==> config.mk <==
export PLATFORM = asap7
export DESIGN_NAME = pipe_stage_reg
export DESIGN_NICKNAME = d
export VERILOG_FILES = /design/src/rtl/pipe_pkg.sv /design/src/rtl/pipe_sat_cnt.sv /design/src/rtl/pipe_stage_reg.sv
export SDC_FILE = /design/constraint.sdc
export NUM_CORES = 1
export LEC_CHECK = 0
export BUFFER_PORTS_ARGS = -buffer_cell BUFx4_ASAP7_75t_R
export CORE_ASPECT_RATIO = 1.1
export CORE_UTILIZATION = 45
export CORNER = TC
export DETAILED_ROUTE_END_ITERATION = 16
export PLACE_DENSITY = 0.67
export RECOVER_POWER = 25
export SLEW_MARGIN = 20
export SYNTH_ARGS = -nofsm -noshare
export SYNTH_HDL_FRONTEND = slang
export SYNTH_HIERARCHICAL = 1
export SYNTH_MINIMUM_KEEP_SIZE = 0
export SYNTH_SLANG_ARGS = --single-unit
==> constraint.sdc <==
# times in ps, capacitances in fF
create_clock -name clk -period 315 [get_ports clk]
set_input_delay 15.75 -clock clk [delete_from_list [all_inputs] [get_ports clk]]
set_output_delay 15.75 -clock clk [all_outputs]
set_load 1 [all_outputs]
==> src/rtl/pipe_pkg.sv <==
// Shared types and default widths for the elastic pipeline-stage register.
package pipe_pkg;

  localparam int unsigned DEF_DATA_W = 64;
  localparam int unsigned DEF_CTRL_W = 2;
  localparam int unsigned DEF_RD_W   = 5;
  localparam int unsigned DEF_CNT_W  = 16;

  typedef enum logic [1:0] {
    EMPTY = 2'd0,
    ONE   = 2'd1,
    TWO   = 2'd2
  } stageStateT;

  // Number of valid entries held in a given state.
  function automatic logic [1:0] heldCount(input stageStateT s);
    case (s)
      ONE:     heldCount = 2'd1;
      TWO:     heldCount = 2'd2;
      default: heldCount = 2'd0;
    endcase
  endfunction

endpackage

==> src/rtl/pipe_sat_cnt.sv <==
// Saturating event counter with synchronous clear; adds 0..2 per cycle.
module pipe_sat_cnt #(
  parameter int unsigned W = 16
) (
  input  logic         clk,
  input  logic         clear,
  input  logic [1:0]   inc,
  output logic [W-1:0] count
);

  localparam int unsigned SW = W + 1;

  logic [W:0] sum;

  // Top bit of the widened sum flags wrap past all-ones.
  assign sum = {1'b0, count} + SW'(inc);

  always_ff @(posedge clk) begin
    if (clear) begin
      count <= '0;
    end else if (sum[W]) begin
      count <= '1;
    end else begin
      count <= sum[W-1:0];
    end
  end

endmodule

==> src/rtl/pipe_stage_reg.sv <==
// Elastic two-entry (main + skid) pipeline-stage register with registered in_ready.
// Optional statistics counters are built when PIPE_STAGE_STATS_EN is defined.
module pipe_stage_reg
  import pipe_pkg::*;
#(
  parameter int unsigned DATA_W = DEF_DATA_W,
  parameter int unsigned CTRL_W = DEF_CTRL_W,
  parameter int unsigned RD_W   = DEF_RD_W,
  parameter int unsigned CNT_W  = DEF_CNT_W
) (
  input  logic              clk,
  input  logic              rst,
  input  logic              flush,
  input  logic              in_valid,
  output logic              in_ready,
  input  logic [DATA_W-1:0] in_data,
  input  logic [CTRL_W-1:0] in_ctrl,
  input  logic [RD_W-1:0]   in_rd,
  output logic              out_valid,
  input  logic              out_ready,
  output logic [DATA_W-1:0] out_data,
  output logic [CTRL_W-1:0] out_ctrl,
  output logic [RD_W-1:0]   out_rd,
  output logic [CNT_W-1:0]  stat_xfer,
  output logic [CNT_W-1:0]  stat_stall,
  output logic [CNT_W-1:0]  stat_flush
);

  stageStateT state, stateNext;

  logic              inReadyQ, inReadyNext;
  logic              outValidQ, outValidNext;
  logic [DATA_W-1:0] mainData, mainDataNext, skidData, skidDataNext;
  logic [CTRL_W-1:0] mainCtrl, mainCtrlNext, skidCtrl, skidCtrlNext;
  logic [RD_W-1:0]   mainRd, mainRdNext, skidRd, skidRdNext;
  logic              acc, dq;

  assign acc = in_valid && inReadyQ;
  assign dq  = outValidQ && out_ready;

  // State and storage registers.
  always_ff @(posedge clk) begin
    if (rst) begin
      state     <= EMPTY;
      inReadyQ  <= 1'b1;
      outValidQ <= 1'b0;
      mainData  <= '0;
      mainCtrl  <= '0;
      mainRd    <= '0;
      skidData  <= '0;
      skidCtrl  <= '0;
      skidRd    <= '0;
    end else begin
      state     <= stateNext;
      inReadyQ  <= inReadyNext;
      outValidQ <= outValidNext;
      mainData  <= mainDataNext;
      mainCtrl  <= mainCtrlNext;
      mainRd    <= mainRdNext;
      skidData  <= skidDataNext;
      skidCtrl  <= skidCtrlNext;
      skidRd    <= skidRdNext;
    end
  end

  // Next-state and next-storage logic; flush overrides every handshake.
  always_comb begin
    stateNext    = state;
    mainDataNext = mainData;
    mainCtrlNext = mainCtrl;
    mainRdNext   = mainRd;
    skidDataNext = skidData;
    skidCtrlNext = skidCtrl;
    skidRdNext   = skidRd;

    case (state)
      EMPTY: begin
        if (acc) begin
          mainDataNext = in_data;
          mainCtrlNext = in_ctrl;
          mainRdNext   = in_rd;
          stateNext    = ONE;
        end
      end
      ONE: begin
        if (acc && !dq) begin
          skidDataNext = in_data;
          skidCtrlNext = in_ctrl;
          skidRdNext   = in_rd;
          stateNext    = TWO;
        end else if (acc && dq) begin
          mainDataNext = in_data;
          mainCtrlNext = in_ctrl;
          mainRdNext   = in_rd;
        end else if (dq) begin
          // Emptied stage presents a bubble with zero control.
          mainDataNext = '0;
          mainCtrlNext = '0;
          mainRdNext   = '0;
          stateNext    = EMPTY;
        end
      end
      TWO: begin
        if (dq) begin
          mainDataNext = skidData;
          mainCtrlNext = skidCtrl;
          mainRdNext   = skidRd;
          stateNext    = ONE;
        end
      end
      default: begin
        stateNext = EMPTY;
      end
    endcase

    if (flush) begin
      stateNext    = EMPTY;
      mainDataNext = '0;
      mainCtrlNext = '0;
      mainRdNext   = '0;
      skidDataNext = '0;
      skidCtrlNext = '0;
      skidRdNext   = '0;
    end

    outValidNext = (stateNext != EMPTY);
    inReadyNext  = (stateNext != TWO);
  end

  assign in_ready  = inReadyQ;
  assign out_valid = outValidQ;
  assign out_data  = mainData;
  assign out_ctrl  = mainCtrl;
  assign out_rd    = mainRd;

`ifdef PIPE_STAGE_STATS_EN
  logic [1:0] flushAmt;

  // Entries lost to flush: held ones not dequeued, plus a beat accepted this cycle.
  always_comb begin
    flushAmt = 2'd0;
    if (flush) begin
      flushAmt = 2'(heldCount(state) - {1'b0, dq} + {1'b0, acc});
    end
  end

  pipe_sat_cnt #(.W(CNT_W)) xferCnt (
    .clk   (clk),
    .clear (rst),
    .inc   ({1'b0, dq}),
    .count (stat_xfer)
  );

  pipe_sat_cnt #(.W(CNT_W)) stallCnt (
    .clk   (clk),
    .clear (rst),
    .inc   ({1'b0, outValidQ && !out_ready}),
    .count (stat_stall)
  );

  pipe_sat_cnt #(.W(CNT_W)) flushCnt (
    .clk   (clk),
    .clear (rst),
    .inc   (flushAmt),
    .count (stat_flush)
  );
`else
  assign stat_xfer  = '0;
  assign stat_stall = '0;
  assign stat_flush = '0;
`endif

endmodule

==> results.md <==
* Pre-antenna DRT Iters at 4
* Number of synthesized register bits at 146
* Min Tclk post-route at 295 ps
* Peak supply drop at 4.78 mV
* Crit end category: flip-flop
* Startpoint types: flip-flop
* DP Area at 128 sq um
* Worst slack, placed at 46.8 ps
* Util after Layout at 0.552
* Fraction of registers with async set/reset at 0
* I/O Pins at 197
* Syn Std Cell Area at 116 sq um
* Root buffer cell: BUFx4
* CTS resizes at 0
* Diodes inserted at 0
* H-tree levels at 4
* Synthesis Warnings at 32
* Clock Power Share at 0.436
* Aggregate routed wire length at 2630 microns
* Post-route insts no fill at 1286
* RD Place Congestion at 0.524
* GRT Util Overall at 0.0951
* Clock Tree Buf Depth at 2
* Vias per cell at 7.10
* Die height at 18.8 microns
* # clock sinks at 146
* Setup-failing EPs final at 0
* Synth top cells by count: INVx1 (216), DFFHQNx1 (146), AND3x1 (142), BUFx2 (120), OR3x1 (75)
* Hold WC Path Type: in -> reg
* Number of buffers added on ports at 148
* Routed wl M3 at 1290 microns
* Max Cap Viol at 0
* M2 WL at 992 microns
* Core Box Area at 256 sq um
* M4 wire length at 245 microns
* Post-layout worst setup margin at 19.9 ps
* PD cells at 10300 mW/mm^2
* Inserted Clock Buffers at 17
* Wire length of the first global-routing pass at 4110 microns
* Yosys top cell by area: DFFHQNx1
* 1st-iter DRT viols at 264
* Area contributors post-synth: DFFHQNx1 (37%), AND3x1 (11%), AOI211x1 (11%), AO221x1 (8.9%), INVx1 (8.1%)
* Post-synth top flop: DFFHQNx1
* Total negative setup slack at 0 ps
* RSZ-0062 raised after global routing: no
* Count leader, synth: INVx1
* Post-synth top area share at 0.367
* Net switching power at 0.354 mW
* Mean post-synth cell area at 0.121 sq um
* Sw Ratio at 0.243
* Critical Path Fanout Max at 51
* Antenna-violating nets left at 0
* HPWL Detailed at 1630 microns
* CTS Hold Bufs at 75
* # rows at 62
* Comb pwr share at 0.161
* CTS tree: built
* Status: complete, no violations
* Leak pwr at 125 nW
* DR DRC count at 0
* Placed insts at 1162
* Nets@finish at 1225
* Die extent in x at 17.3 microns
* Max Clk Rate at 3390 MHz
* Worst-path clk slew at 16 ps
* Pin count of the biggest net entering global routing at 72
* Final Max Tran Viols at 0
* Grt ovf at 0
* Vias at 9133
* Setup Buffers After CTS at 0
* Syn Inst Count at 963
* Worst Reg-to-Reg Cells at 5
* Overall Power at 1.46 mW
* Number of global-route vias before repair at 8337
* Critical path class: reg -> reg
* Starting Density at 0.454
* Share of layout cells above drive strength 1 at 0.328
* Crit path DAT at 367 ps
* Relative slew slack at 0.498
* Final cell area excluding filler cells at 141 sq um
* Synth unique cells at 25
* Worst skew pair latency at 84 ps
* Period utilisation layout at 0.937
* WL/cell at 2.05 microns
* Internal power at 1.10 mW
* Sequential fraction of the synthesis area at 0.367
* Reg power frac at 0.403
* Die Area at 326 sq um
* Clock skew at 5.49 ps
* Slew @ Worst Pin at 161 ps
* Hold path depth at 3
* Final Hold Viols at 0
* Area grow syn2layout at 21.7%
* Worst EP required at 386 ps
* Fin Hold WS at 1.36 ps
[final timing paths]
check	startpoint	end	slack [ps]
worst min-delay path	flush	out_data[29]	1
worst max-delay path	state[0]	out_data[57]	20
worst max register to register	state[0]	out_data[57]	20
worst min register to register	out_data[10]	out_data[10]	74
[registers in the layout, indices dropped and copies added (netlist names)]
signal     cells
skidCtrl       2
out_data      64
state          2
in_ready       1
out_ctrl       2
out_valid      1
out_rd         5
skidRd         5
skidData      64
[layout by cell type, fill, tap and decap left out, drive strengths merged]
cell type / n
XNOR2: 1
OR3: 75
NOR2: 2
OR4: 2
INV: 225
TIELO: 48
NOR3: 1
NAND2: 3
AND3: 142
AO21: 4
AOI211: 71
OA22: 1
OR2: 1
DFFHQN: 146
BUF: 293
AO221: 71
OA211: 71
OA21: 1
AND2: 2
AOI21: 2
[metal layers]
layer | share of wire | vias up | track usage
M1 | - | 3584 | -
M2 | 0.38 | 4840 | 0.217
M3 | 0.49 | 580 | 0.190
M4 | 0.093 | 129 | 0.0269
M5 | 0.041 | 0 | 0.0303
M6 | 0 | 0 | 0
M7 | 0 | - | 0
[logic make-up (layout without fill, tap and decap cells)]
| family | count (synthesis) | count (layout) | synth area share |
|---|---|---|---|
| flops | 146 | 146 | 0.367 |
| buf+inv | 366 | 518 | 0.184 |
| compound gates | 221 | 221 | 0.275 |
| other cells | 1 | 48 | 0.000377 |
| simple gates | 228 | 228 | 0.173 |
| xor+xnor | 1 | 1 | 0.00151 |
[critical path, stage by stage (launching register included)]
cell	delay [ps]
DFFHQNx2	75
XNOR2x1	29
OR3x1	44
NAND2x2	19
BUFx6f	32
AOI211x1	37
[area by class of cell]
class	instances	area, sq um
multi-input cells	450	52.2
fillers	1379	115
clock inverters	6	0.510
flip-flops and latches	146	42.6
repair buffers	267	24.7
well taps	124	3.62
tie cells	48	2.10
inverters	219	9.65
clock buffers	26	5.96
[power by group through the flow]
| stage | combinational (mW) | clock [mW] | sequential, mW |
|---|---|---|---|
| 3_3_place_gp | 0.215 | 0 | 0.605 |
| 3_5_place_dp | 0.215 | 0 | 0.605 |
| 5_1_grt | 0.246 | 0.656 | 0.587 |
| 4_1_cts | 0.231 | 0.640 | 0.588 |
| 2_1_floorplan | 0.165 | 0 | 0.603 |
| 6_report | 0.234 | 0.636 | 0.587 |
(Power assumes the default switching activity.)
